`src/rtl/mux_n_reg.sv`:
```
// N-channel registered multiplexer with direct-select and round-robin scan modes.
// Out-of-range indices produce zero data and raise a sticky-until-next-capture error flag.

module mux_n_reg_lane #(
    parameter int W  = 8,
    parameter int SW = 2,
    parameter int K  = 0
) (
    input  logic [W-1:0]  d,
    input  logic [SW-1:0] idx,
    output logic [W-1:0]  q
);
    assign q = (idx == SW'(K)) ? d : '0;
endmodule

module mux_n_reg #(
    parameter int W  = 8,
    parameter int N  = 4,
    parameter int SW = 2
) (
    input  logic           clk,
    input  logic           rst,
    input  logic [N*W-1:0] D,
    input  logic [SW-1:0]  S,
    input  logic           mode,
    input  logic           en,
    input  logic           load,
    output logic [W-1:0]   Y,
    output logic           Y_valid,
    output logic [SW-1:0]  cur_sel,
    output logic           sel_err
);
    localparam logic [SW:0]   NUM  = (SW+1)'(N);
    localparam logic [SW-1:0] LAST = SW'(N-1);

    logic [SW-1:0]           p;
    logic [SW-1:0]           idx;
    logic [SW-1:0]           nxt;
    logic                    oor;
    logic [N-1:0][W-1:0]     lane_q;
    logic [W-1:0]            sel_data;

    // load overrides the scan pointer for this capture; direct mode always uses S
    assign idx = (mode && !load) ? p : S;
    assign oor = ({1'b0, idx} >= NUM);
    assign nxt = (oor || idx == LAST) ? '0 : idx + 1'b1;

    genvar k;
    generate
        for (k = 0; k < N; k++) begin : g_lane
            mux_n_reg_lane #(.W(W), .SW(SW), .K(k)) u_lane (
                .d   (D[k*W +: W]),
                .idx (idx),
                .q   (lane_q[k])
            );
        end
    endgenerate

    always_comb begin
        sel_data = '0;
        for (int i = 0; i < N; i++)
            sel_data = sel_data | lane_q[i];
    end

    always_ff @(posedge clk) begin
        if (rst) begin
            Y       <= '0;
            Y_valid <= 1'b0;
            cur_sel <= '0;
            sel_err <= 1'b0;
            p       <= '0;
        end else if (en) begin
            Y       <= oor ? '0 : sel_data;
            Y_valid <= 1'b1;
            cur_sel <= idx;
            sel_err <= oor;
            if (mode)
                p <= nxt;
        end else begin
            Y_valid <= 1'b0;
            if (mode && load)
                p <= S;
        end
    end
endmodule

```
`config.mk`:
```
export PLATFORM = asap7
export DESIGN_NAME = mux_n_reg
export DESIGN_NICKNAME = d
export VERILOG_FILES = /design/src/rtl/mux_n_reg.sv
export SDC_FILE = /design/constraint.sdc
export NUM_CORES = 1
export LEC_CHECK = 0
export ABC_AREA = 0
export BUFFER_PORTS_ARGS = -buffer_cell BUFx3_ASAP7_75t_R
export CORE_ASPECT_RATIO = 1.5
export CORE_MARGIN = 1
export CORE_UTILIZATION = 44
export CORNER = TC
export CTS_BUF_LIST = BUFx4_ASAP7_75t_R
export CTS_CLUSTER_SIZE = 30
export DETAILED_ROUTE_END_ITERATION = 10
export PLACE_DENSITY_LB_ADDON = 0.25
export SKIP_CTS_REPAIR_TIMING = 1
export SYNTH_ARGS = -nofsm -noshare
export SYNTH_HDL_FRONTEND = slang
export SYNTH_SLANG_ARGS = --single-unit
```
`constraint.sdc`:
```
# times in ps, capacitances in fF
create_clock -name clk -period 430 [get_ports clk]
set_clock_uncertainty 15 [all_clocks]
set_input_delay 21.5 -clock clk [delete_from_list [all_inputs] [get_ports clk]]
set_output_delay 21.5 -clock clk [all_outputs]
set_load 10 [all_outputs]
```
`asap7_excerpts/config.mk`:
```
# From asap7/config.mk (excerpt)
# The design's config.mk overrides what is set with ?=.
export DONT_USE_CELLS          = *x1p*_ASAP7* *xp*_ASAP7*
export DONT_USE_CELLS          += SDF* ICG*
export PLACE_DENSITY ?= 0.60
export MIN_ROUTING_LAYER       ?= M2
export MIN_CLK_ROUTING_LAYER   ?= M4
export MAX_ROUTING_LAYER       ?= M7
```
`asap7_excerpts/tech.lef`:
```
# From asap7/lef/asap7_tech_1x_201209.lef (excerpt)
LAYER M1
  TYPE ROUTING ;
  DIRECTION VERTICAL ;
  PITCH 0.036 ;
  WIDTH 0.018 ;
END M1
LAYER M2
  TYPE ROUTING ;
  DIRECTION HORIZONTAL ;
  WIDTH 0.018 ;
  PITCH 0.045 0.036 ;
END M2
LAYER M3
  TYPE ROUTING ;
  DIRECTION VERTICAL ;
  PITCH 0.036 ;
  WIDTH 0.018 ;
END M3
LAYER M4
  TYPE ROUTING ;
  DIRECTION HORIZONTAL ;
  PITCH 0.048 ;
  WIDTH 0.024 ;
END M4
LAYER M5
  TYPE ROUTING ;
  DIRECTION VERTICAL ;
  PITCH 0.048 ;
  WIDTH 0.024 ;
END M5
LAYER M6
  TYPE ROUTING ;
  DIRECTION HORIZONTAL ;
  PITCH 0.064 ;
  WIDTH 0.032 ;
END M6
LAYER M7
  TYPE ROUTING ;
  DIRECTION VERTICAL ;
  PITCH 0.064 ;
  WIDTH 0.032 ;
  TYPE ROUTING ;
  DIRECTION VERTICAL ;
END M7
# From asap7/lef/asap7sc7p5t_28_R_1x_220121a.lef (excerpt)
SITE asap7sc7p5t
  CLASS CORE ;
  SIZE 0.054 BY 0.270 ;
END asap7sc7p5t
```
`asap7_excerpts/setRC.tcl`:
```
# From asap7/setRC.tcl (excerpt)
# Resistance in kohm and capacitance in fF, per um of wire. Final timing uses extracted values instead.
set_layer_rc -layer M2 -resistance 4.62311E-02 -capacitance 1.84542E-01
set_layer_rc -layer M3 -resistance 3.63251E-02 -capacitance 1.53955E-01
set_layer_rc -layer M4 -resistance 2.03083E-02 -capacitance 1.89434E-01
set_layer_rc -layer M5 -resistance 1.93005E-02 -capacitance 1.71593E-01
set_layer_rc -layer M6 -resistance 1.18619E-02 -capacitance 1.76146E-01
set_layer_rc -layer M7 -resistance 1.25311E-02 -capacitance 1.47030E-01
set_wire_rc -signal -resistance 3.23151E-02 -capacitance 1.73323E-01
set_wire_rc -clock -resistance 5.13971E-02 -capacitance 1.44549E-01
```
`asap7_excerpts/cells.lib`:
```
/* An excerpt, not the whole library; the values are those that the flow read. It holds, for a
   selection of cell families, the type with the most total area after synthesis. Some cells of the
   worst setup path after layout are included. Some of that path's arcs have their delay table, in
   full. Of an arc's conditions, only those that set its delay on the path are kept. Units and
   nominal conditions, the same in each file, are given once. Everything else is left out. */
/* asap7/lib/NLDM/asap7sc7p5t_AO_RVT_TT_nldm_211120.lib.gz */
library (asap7sc7p5t_AO_RVT_TT_nldm_211120) {
  delay_model : table_lookup;
  capacitive_load_unit (1,ff);
  leakage_power_unit : "1pW";
  time_unit : "1ps";
  voltage_unit : "1V";
  nom_temperature : 25;
  nom_voltage : 0.7;
  operating_conditions (PVT_0P7V_25C) {
    process : 1;
    temperature : 25;
    voltage : 0.7;
  }
  lu_table_template (delay_template_7x7_x1) {
    variable_1 : input_net_transition;
    variable_2 : total_output_net_capacitance;
  }
  cell (AO21x1_ASAP7_75t_R) {
    area : 0.08748;
    leakage_power () {
      value : 121.333;
    }
    pin (Y) {
      direction : output;
      function : "(A1 * A2) + (B)";
      timing () {
        related_pin : "B";
        timing_sense : positive_unate;
        timing_type : combinational;
        when : "(!A1 * A2)";
        cell_rise (delay_template_7x7_x1) {
          index_1 ("5, 10, 20, 40, 80, 160, 320");
          index_2 ("0.72, 1.44, 2.88, 5.76, 11.52, 23.04, 46.08");
          values ( \
            "13.7514, 16.8361, 22.6744, 34.1131, 56.8478, 102.229, 192.947", \
            "15.5146, 18.6053, 24.4576, 35.9069, 58.6537, 104.035, 194.757", \
            "18.483, 21.5831, 27.4473, 38.9215, 61.6826, 107.088, 197.803", \
            "22.6296, 25.7789, 31.7062, 43.225, 65.9805, 111.4, 202.116", \
            "28.2606, 31.4882, 37.377, 48.9099, 71.7842, 117.224, 207.939", \
            "35.554, 38.9825, 44.9759, 56.4801, 79.2972, 124.937, 215.767", \
            "44.4972, 48.3504, 54.6345, 66.1689, 88.9844, 134.457, 225.524" \
          );
        }
      }
    }
    pin (A1) {
      direction : input;
      capacitance : 0.556025;
    }
    pin (A2) {
      direction : input;
      capacitance : 0.57002;
    }
    pin (B) {
      direction : input;
      capacitance : 0.570737;
    }
  }
}
/* asap7/lib/NLDM/asap7sc7p5t_INVBUF_RVT_TT_nldm_220122.lib.gz */
library (asap7sc7p5t_INVBUF_RVT_TT_nldm_211120) {
  lu_table_template (delay_template_7x7_x1) {
    variable_1 : input_net_transition;
    variable_2 : total_output_net_capacitance;
  }
  cell (BUFx3_ASAP7_75t_R) {
    area : 0.08748;
    pin (Y) {
      direction : output;
      function : "A";
      timing () {
        related_pin : "A";
        timing_sense : positive_unate;
        timing_type : combinational;
        cell_fall (delay_template_7x7_x1) {
          index_1 ("5, 10, 20, 40, 80, 160, 320");
          index_2 ("1.44, 2.88, 5.76, 11.52, 23.04, 46.08, 92.16");
          values ( \
            "16.6395, 18.8667, 22.6254, 29.2754, 41.9648, 67.0208, 116.975", \
            "18.3329, 20.5664, 24.3236, 30.9962, 43.6936, 68.7655, 118.733", \
            "22.0225, 24.2364, 27.9728, 34.4761, 47.1618, 72.2073, 122.171", \
            "28.2286, 30.5576, 34.4179, 41.1153, 53.6814, 78.6843, 128.637", \
            "36.802, 39.3076, 43.3931, 50.3196, 63.009, 88.0221, 137.98", \
            "48.5232, 51.374, 55.7983, 62.9923, 75.8811, 100.929, 150.946", \
            "64.3952, 67.6884, 72.6856, 80.5673, 93.6845, 118.575, 168.232" \
          );
        }
      }
    }
    pin (A) {
      direction : input;
      capacitance : 0.62959;
    }
  }
}
/* asap7/lib/NLDM/asap7sc7p5t_OA_RVT_TT_nldm_211120.lib.gz */
library (asap7sc7p5t_OA_RVT_TT_nldm_211120) {
  cell (OA21x2_ASAP7_75t_R) {
    area : 0.10206;
    leakage_power () {
      value : 177.822;
    }
    pin (Y) {
      direction : output;
      function : "(A1 * B) + (A2 * B)";
    }
    pin (A1) {
      direction : input;
      capacitance : 0.554684;
    }
    pin (A2) {
      direction : input;
      capacitance : 0.584891;
    }
    pin (B) {
      direction : input;
      capacitance : 0.572654;
    }
  }
}
/* asap7/lib/NLDM/asap7sc7p5t_SEQ_RVT_TT_nldm_220123.lib */
library (asap7sc7p5t_SEQ_RVT_TT_nldm_220123) {
  cell (DFFHQNx1_ASAP7_75t_R) {
    area : 0.2916;
    leakage_power () {
      value : 229.737;
    }
    pin (QN) {
      direction : output;
      function : "IQN";
    }
    pin (CLK) {
      direction : input;
      capacitance : 0.474736;
    }
    pin (D) {
      direction : input;
      capacitance : 0.558822;
    }
    ff (IQN,IQNN) {
      clocked_on : "CLK";
      next_state : "!D";
    }
  }
}
/* asap7/lib/NLDM/asap7sc7p5t_SIMPLE_RVT_TT_nldm_211120.lib.gz */
library (asap7sc7p5t_SIMPLE_RVT_TT_nldm_211120) {
  lu_table_template (delay_template_7x7_x1) {
    variable_1 : input_net_transition;
    variable_2 : total_output_net_capacitance;
  }
  cell (AND4x1_ASAP7_75t_R) {
    area : 0.10206;
    leakage_power () {
      value : 92.1278;
    }
    pin (Y) {
      direction : output;
      function : "(A * B * C * D)";
      timing () {
        related_pin : "A";
        timing_sense : positive_unate;
        timing_type : combinational;
        cell_rise (delay_template_7x7_x1) {
          index_1 ("5, 10, 20, 40, 80, 160, 320");
          index_2 ("0.72, 1.44, 2.88, 5.76, 11.52, 23.04, 46.08");
          values ( \
            "26.4162, 30.5538, 37.5555, 49.8117, 72.9478, 118.481, 209.32", \
            "27.5484, 31.7214, 38.6715, 50.9295, 74.0567, 119.622, 210.427", \
            "30.1695, 34.3027, 41.2806, 53.5437, 76.6847, 122.23, 213.064", \
            "35.3455, 39.5415, 46.5247, 58.8428, 82.0134, 127.564, 218.403", \
            "42.5399, 46.7576, 53.8977, 66.5194, 89.9489, 135.52, 226.378", \
            "53.2209, 57.5079, 64.6794, 77.1649, 100.572, 146.763, 237.737", \
            "67.9885, 72.8673, 80.2046, 92.7084, 116.077, 162.231, 253.796" \
          );
        }
      }
    }
    pin (A) {
      direction : input;
      capacitance : 0.59462;
    }
    pin (B) {
      direction : input;
      capacitance : 0.552521;
    }
    pin (C) {
      direction : input;
      capacitance : 0.549304;
    }
    pin (D) {
      direction : input;
      capacitance : 0.567779;
    }
  }
  cell (NAND2x1_ASAP7_75t_R) {
    area : 0.08748;
    leakage_power () {
      value : 91.2355;
    }
    pin (Y) {
      direction : output;
      function : "(!A) + (!B)";
    }
    pin (A) {
      direction : input;
      capacitance : 0.990183;
    }
    pin (B) {
      direction : input;
      capacitance : 0.990331;
    }
  }
}
```
Word-level counts from Yosys, hierarchy flattened
Cells that the tools add are included.

storage, ports and cells
  output and inout port bits = 12
  flip-flop bits (word level) = 13
  input bits = 39

cells by class
  add/sub/neg operators = 1
  multiplexer cells = 10
  bitwise gates (word level) = 3
  reductions and logical operators = 6
  equal/unequal tests = 4

operators by type and width
  cell                                                              count
  8-bit two-way mux                                                 4
  8-bit bitwise OR                                                  3
  2-bit two-way mux                                                 5
  2-bit == test (second input constant)                             2
  2-bit by 1-bit adder with 2-bit output (second input constant)    1
  2-bit by 1-bit == test with 1-bit output (second input constant)  1
  1-bit logical AND                                                 2
  2-bit zero test                                                   1
  2-bit != test (second input constant)                             1
  2-bit AND reduction                                               1
  2-bit nonzero test                                                1
  1-bit zero test                                                   1
  1-bit two-way mux                                                 1

Logic depth before layout (Yosys ltp)
  depth in word-level cells = 8
  depth in mapped cells = 7
  depth with buffers taken out = 5

Modules after synthesis
A second synthesis with hierarchy kept.

second synthesis, totals
  cell total of the unflattened synthesis = 110
  area total of the unflattened synthesis = 13.035 um^2

by module, submodules not included
  module                                 cells an instance  area each (um^2)  instances  sequential area each (um^2)
  mux_n_reg                              75                 9.564             1          3.791
  mux_n_reg_lane (g_lane[1].u_lane ...)  9                  0.904             2          0.000
  mux_n_reg_lane (g_lane[0].u_lane)      9                  0.846             1          0.000
  mux_n_reg_lane (g_lane[3].u_lane)      8                  0.816             1          0.000

Least setup slack after synthesis
Ideal clock, no wire load.

  path type = register -> register
  from = register p[0]
  to = register Y[1]
  data required time = 409.3 ps
  slack = 192.4 ps
  period minus slack after synthesis = 237.6 ps
  cell stages (with the launch flop) = 7
  data arrival time = 216.9 ps
  path through = DFFHQNx1 INVx1 AND3x1 AO21x1 BUFx6f AO222x2 OA21x2

between the ends
  longest elaborated chain between the ends = 6

ends and longest elaborated chain
  element                                                                             RTL line  text
  from (decl)                                                                         36        logic [SW-1:0] p;
  from (signal assigned)                                                              78        p <= nxt;
  2-bit two-way mux (*)                                                               44        assign idx = (mode && !load) ? p : S;
  2-bit by 1-bit == test with 1-bit output / 2-bit zero test (equally long branches)  13        assign q = (idx == SW'(K)) ? d : '0;
  8-bit two-way mux                                                                   13
  8-bit bitwise OR (2 in series)                                                      62        sel_data = sel_data | lane_q[i];
  8-bit bitwise OR (*)                                                                62
  to (signal assigned)                                                                73        Y <= oor ? '0 : sel_data;
  to (decl)                                                                           28        output logic [W-1:0] Y,

Every way passes the cells marked *; elsewhere a longest branch is shown, timed or not.
A chain may end at the register's enable or synchronous reset.

Final worst setup path
  from = register p[1]
  to = register Y[5]

The elaborated chain is that of the path after synthesis.

Cells and area after synthesis, for the excerpt's cell types
cells by type
  cell                           count  total area (um^2)
  DFFHQNx1                       13     3.791
  OA21x2                         19     1.939
  AND4x1                         14     1.429
  NAND2x1                        14     1.225
  AO21x1                         13     1.137
  BUFx3                          5      0.437
  types not in the excerpt (20)  73     7.203
  all cells                      151    17.161

Worst setup path after layout, arc by arc
Extracted parasitics: loads include the wires, and delays are computed at the effective capacitance, not at the whole load.

launch
  path type = register -> register
  launch clock arrival = 48.0 ps

arcs
  cell      timing arc  edges       wire delay to the input (ps)  input slew (ps)  fanout  output load (fF)  cell delay (ps)
  DFFHQNx1  CLK->QN     rise->fall  0.0                           17.0             1       0.89              50.7
  BUFx3     A->Y        fall->fall  0.1                           19.9             12      9.91              31.4
  INVx1     A->Y        fall->rise  2.1                           29.8             12      10.04             52.4
  AND4x1    A->Y        rise->rise  0.7                           95.4             1       0.62              44.0
  AO21x1    B->Y        rise->rise  0.0                           15.1             6       3.91              29.9
  AO222x2   B1->Y       rise->rise  0.4                           39.8             1       0.61              34.1
  OA21x2    A2->Y       rise->rise  0.0                           11.8             1       0.75              20.8

end of the path
  data arrival time = 314.6 ps
  data required time = 453.5 ps
  slack = 138.9 ps

==> run_summary.xml <==
<?xml version="1.0" encoding="UTF-8"?>
<metrics>
  <group name="min_path">
    <metric name="hp-class" unit="">in2reg</metric>
  </group>
  <group name="clock_tree">
    <metric name="number_of_h_tree_branching_levels" unit="">1</metric>
    <metric name="cts.sinks" unit="">13</metric>
    <metric name="ctsRootBufferMaster" unit="">BUFx4_ASAP7_75t_R</metric>
    <metric name="later_pin_clock_latency_in_the_skew_report" unit="ps">48</metric>
    <metric name="num_cts_buffers" unit="">3</metric>
    <metric name="cts_tree" unit="">built</metric>
    <metric name="cts_buffer_depth" unit="">2</metric>
    <metric name="clk_transition_reported_paths" unit="ps">17</metric>
  </group>
  <group name="routing">
    <metric name="routedWlPerCell" unit="µm">1.60</metric>
    <metric name="route.m3.wl" unit="µm">211</metric>
    <metric name="drt-m2-wl" unit="µm">121</metric>
    <metric name="vias" unit="">1558</metric>
    <metric name="detail_route.iter0.violations" unit="">9</metric>
    <metric name="average_via_count_per_standard_cell" unit="">6.26</metric>
    <metric name="routed_wl" unit="µm">399</metric>
    <metric name="m4WireLength" unit="µm">33</metric>
    <metric name="route.detailed.drc" unit="">0</metric>
    <metric name="drtPass1Iterations" unit="">4</metric>
    <metric name="antenna_left" unit="">0</metric>
  </group>
  <group name="synth">
    <metric name="yosysWarnings" unit="">1</metric>
    <metric name="post_synth_main_area_contributors" unit="">DFFHQNx1_ASAP7_75t_R, OA21x2_ASAP7_75t_R, OA211x2_ASAP7_75t_R</metric>
    <metric name="synth_seq_area_share" unit="%">22.1</metric>
    <metric name="post_synth_num_cell_types" unit="">26</metric>
    <metric name="syn_nets" unit="">190</metric>
    <metric name="syn_inst" unit="">151</metric>
    <metric name="synthDominantAreaCellType" unit="">DFFHQNx1_ASAP7_75t_R</metric>
    <metric name="postSynthAreaPerCell" unit="µm²">0.114</metric>
    <metric name="yosys_register_bits" unit="">13</metric>
    <metric name="post-synth-top-area-fraction" unit="%">22.1</metric>
    <metric name="syn_area" unit="µm²">17.2</metric>
  </group>
  <group name="cells_and_area">
    <metric name="fillCellCount" unit="">235</metric>
    <metric name="design.final.nets" unit="">233</metric>
    <metric name="area.growth.synth_to_final" unit="%">30.2</metric>
    <metric name="final_cell_mix" unit="">BUFx3_ASAP7_75t_R, OA21x2_ASAP7_75t_R, INVx1_ASAP7_75t_R</metric>
    <metric name="final_layout_size_suffix_gt1_share" unit="%">53.9</metric>
    <metric name="antenna_cells_inserted" unit="">0</metric>
    <metric name="sequential_standard_cell_area" unit="µm²">3.79</metric>
    <metric name="final_common_cell" unit="">BUFx3_ASAP7_75t_R</metric>
    <metric name="multiInputGateArea" unit="µm²">10.9</metric>
  </group>
  <group name="floorplanning">
    <metric name="pin_count" unit="">51</metric>
    <metric name="core_area" unit="µm²">38.0</metric>
    <metric name="die_y" unit="µm">9.65</metric>
    <metric name="die_x" unit="µm">7.10</metric>
    <metric name="floorplan.initialDensity" unit="%">45.2</metric>
    <metric name="rows" unit="">28</metric>
    <metric name="fp.dieArea" unit="µm²">68.5</metric>
  </group>
  <group name="timing">
    <metric name="fin_crit" unit="ps">291</metric>
    <metric name="tightestPinTransition" unit="ps">95.4</metric>
    <metric name="post-route-period-util" unit="%">67.7</metric>
    <metric name="unrepaired_setup_endpoints_after_global_routing" unit="">no</metric>
    <metric name="timing.fmax" unit="GHz">3.44</metric>
    <metric name="hold_viol_final" unit="">0</metric>
    <metric name="post-route-worst-setup-slack" unit="ps">139</metric>
    <metric name="max_transition_viols_final" unit="">0</metric>
    <metric name="totalNegativeSetupSlack" unit="ps">0</metric>
    <metric name="final_setup_violating_endpoints" unit="">0</metric>
    <metric name="timing.slew.headroom" unit="%">70.2</metric>
  </group>
  <group name="placement">
    <metric name="dp.final_hpwl" unit="µm">324</metric>
    <metric name="place.port_buffers" unit="">49</metric>
    <metric name="gpl.final_weighted_congestion" unit="">0.502</metric>
    <metric name="dp_worst_setup_slack" unit="ps">138</metric>
  </group>
  <group name="critical_path">
    <metric name="endpoint_kind" unit="">register</metric>
    <metric name="worstSetupEndpoint" unit="">Y[5]$_SDFFE_PP0P_</metric>
    <metric name="worst_setup_slack_for_register_to_register_paths" unit="ps">139</metric>
    <metric name="crit_path_top_delay_cell" unit="">INVx1_ASAP7_75t_R</metric>
    <metric name="crit_path_cell_trace" unit="">BUFx3 -&gt; INVx1 -&gt; AND4x1 -&gt; AO21x1 -&gt; AO222x2 -&gt; OA21x2</metric>
    <metric name="cpPeakStageDelay" unit="ps">52</metric>
    <metric name="critical_path_required" unit="ps">453</metric>
    <metric name="ff2ff_path_depth" unit="">6</metric>
    <metric name="crit_start" unit="">p[1]$_SDFFE_PP0P_</metric>
    <metric name="setup.worst_path.start_class" unit="">register</metric>
    <metric name="critical_path_arrival" unit="ps">315</metric>
    <metric name="worst-setup-path-type" unit="">reg2reg</metric>
    <metric name="worstReg2RegStart" unit="">p[1]$_SDFFE_PP0P_</metric>
    <metric name="cp_top_family" unit="">compound AO/OA/AOI/OAI gates</metric>
    <metric name="r2r_end" unit="">Y[5]$_SDFFE_PP0P_</metric>
    <metric name="critical_path_cell_count" unit="">6</metric>
    <metric name="cp_max_fo" unit="">12</metric>
    <metric name="critical_path.n_buffers_inverters" unit="">2</metric>
  </group>
  <group name="power_and_ir_drop">
    <metric name="share_seq_of_total_power" unit="%">33.2</metric>
    <metric name="power_switching" unit="W">0.0000411</metric>
    <metric name="cell_internal_pwr" unit="W">0.0000810</metric>
    <metric name="comb_power_share" unit="%">44.1</metric>
    <metric name="maximum_vdd_drop" unit="mV">3.00</metric>
    <metric name="clkPwrFrac" unit="%">22.7</metric>
    <metric name="cellLeakagePower" unit="nW">18.8</metric>
    <metric name="powerDensity" unit="mW/mm²">5470</metric>
    <metric name="sw_frac_of_total" unit="%">33.6</metric>
  </group>
  <group name="global_route">
    <metric name="pin_count_of_the_biggest_net_entering_global_routing" unit="">22</metric>
    <metric name="track_usage" unit="%">7.30</metric>
    <metric name="grt_pass1_wl" unit="µm">646</metric>
    <metric name="vias_in_the_first_global_route" unit="">1616</metric>
    <metric name="overflow" unit="">0</metric>
  </group>
  <group name="run">
    <metric name="max_cap_viol" unit="">0</metric>
  </group>
  <group name="status">
    <metric name="status" unit="">completed</metric>
  </group>
</metrics>
## cells in the mapped netlist, drive strengths merged
library cell	n
AOI22	1
AND4	14
AOI21	3
AO221	3
BUF	16
OR4	6
AO32	1
NAND2	15
OA21	19
OR3	1
AO222	5
DFFHQN	13
AND3	1
AND2	4
OA211	14
INV	18
NOR2	2
AO21	13
TIELO	1
AOI211	1
## final cells by class
type | instances | share of cell area [%]
tie cells | 1 | 0.196
flip-flops and latches | 13 | 17.0
clock buffers | 4 | 1.83
inverters | 18 | 3.92
repair buffers | 54 | 20.9
well taps | 56 | 7.31
multi-input cells | 103 | 48.9
## worst min-delay path by stage
stage | endpoint | slack (ps) | cells past startpoint | from
finish | Y[0]$_SDFFE_PP0P_ | 3 | 3 | D[8]
detailed placement | cur_sel[1]$_SDFFE_PP0P_ | 20 | 2 | rst
global placement | cur_sel[1]$_SDFFE_PP0P_ | 20 | 2 | rst
global route | Y[0]$_SDFFE_PP0P_ | 3 | 3 | D[8]
CTS | cur_sel[1]$_SDFFE_PP0P_ | -33 | 2 | rst
floorplan | cur_sel[1]$_SDFFE_PP0P_ | 3 | 1 | rst
## power groups by stage
stage | Clock, W | Sequential (W) | Combinational, W
after global placement | 0 | 0.0000416 | 0.0000527
after CTS | 0.0000281 | 0.0000405 | 0.0000534
after floorplan | 0 | 0.0000416 | 0.0000411
after detailed placement | 0 | 0.0000417 | 0.0000533
after global routing | 0.0000287 | 0.0000407 | 0.0000560
final | 0.0000277 | 0.0000405 | 0.0000539
## flip-flops by register name (all words and copies together), names as in the netlist
register,cells
Y,8
Y_valid,1
cur_sel,2
p,2
## worst register-to-register path: cells and delay by family, from the launching register on
family / cells / stage delay [ps]
AO/OA/AOI/OAI: 3 / 85
buffers and inverters: 2 / 86
flip-flops: 1 / 51
AND/OR/NAND/NOR: 1 / 45
## kinds of logic (layout without fill, tap and decap cells)
logic type	count (synthesis)	in the layout	share of synthesized area [%]
simple gates	43	43	24.0
other cells	1	1	0.255
buf+inv	34	76	14.0
compound gates	60	60	39.7
flops	13	13	22.1
## layer usage
| metal | GRT usage (%) | up-vias | part of all wire [%] |
|---|---|---|---|
| M2 | 12.3 | 790 | 30 |
| M1 | - | 641 | - |
| M3 | 16.5 | 93 | 53 |
| M4 | 2.39 | 34 | 8.3 |
| M5 | 4.01 | 0 | 8.0 |
| M7 | 0 | - | 0 |
| M6 | 0 | 0 | 0 |
## per-stage QoR
step | area, µm² | hold WS (ps) | power [W] | std cells | util [%]
after floorplan | 17.2 | 2.97 | 0.0000827 | 151 | -
after global placement | 21.6 | 19.7 | 0.0000943 | 241 | 57.0
after detailed placement | 21.6 | 19.9 | 0.0000950 | 241 | 57.0
after CTS | 22.0 | -32.9 | 0.000122 | 245 | 58.1
after global routing | 22.3 | 3.15 | 0.000125 | 249 | 58.8
final | 22.3 | 2.92 | 0.000122 | 249 | 58.8
No activity file was read; power rests on OpenSTA's default activity.
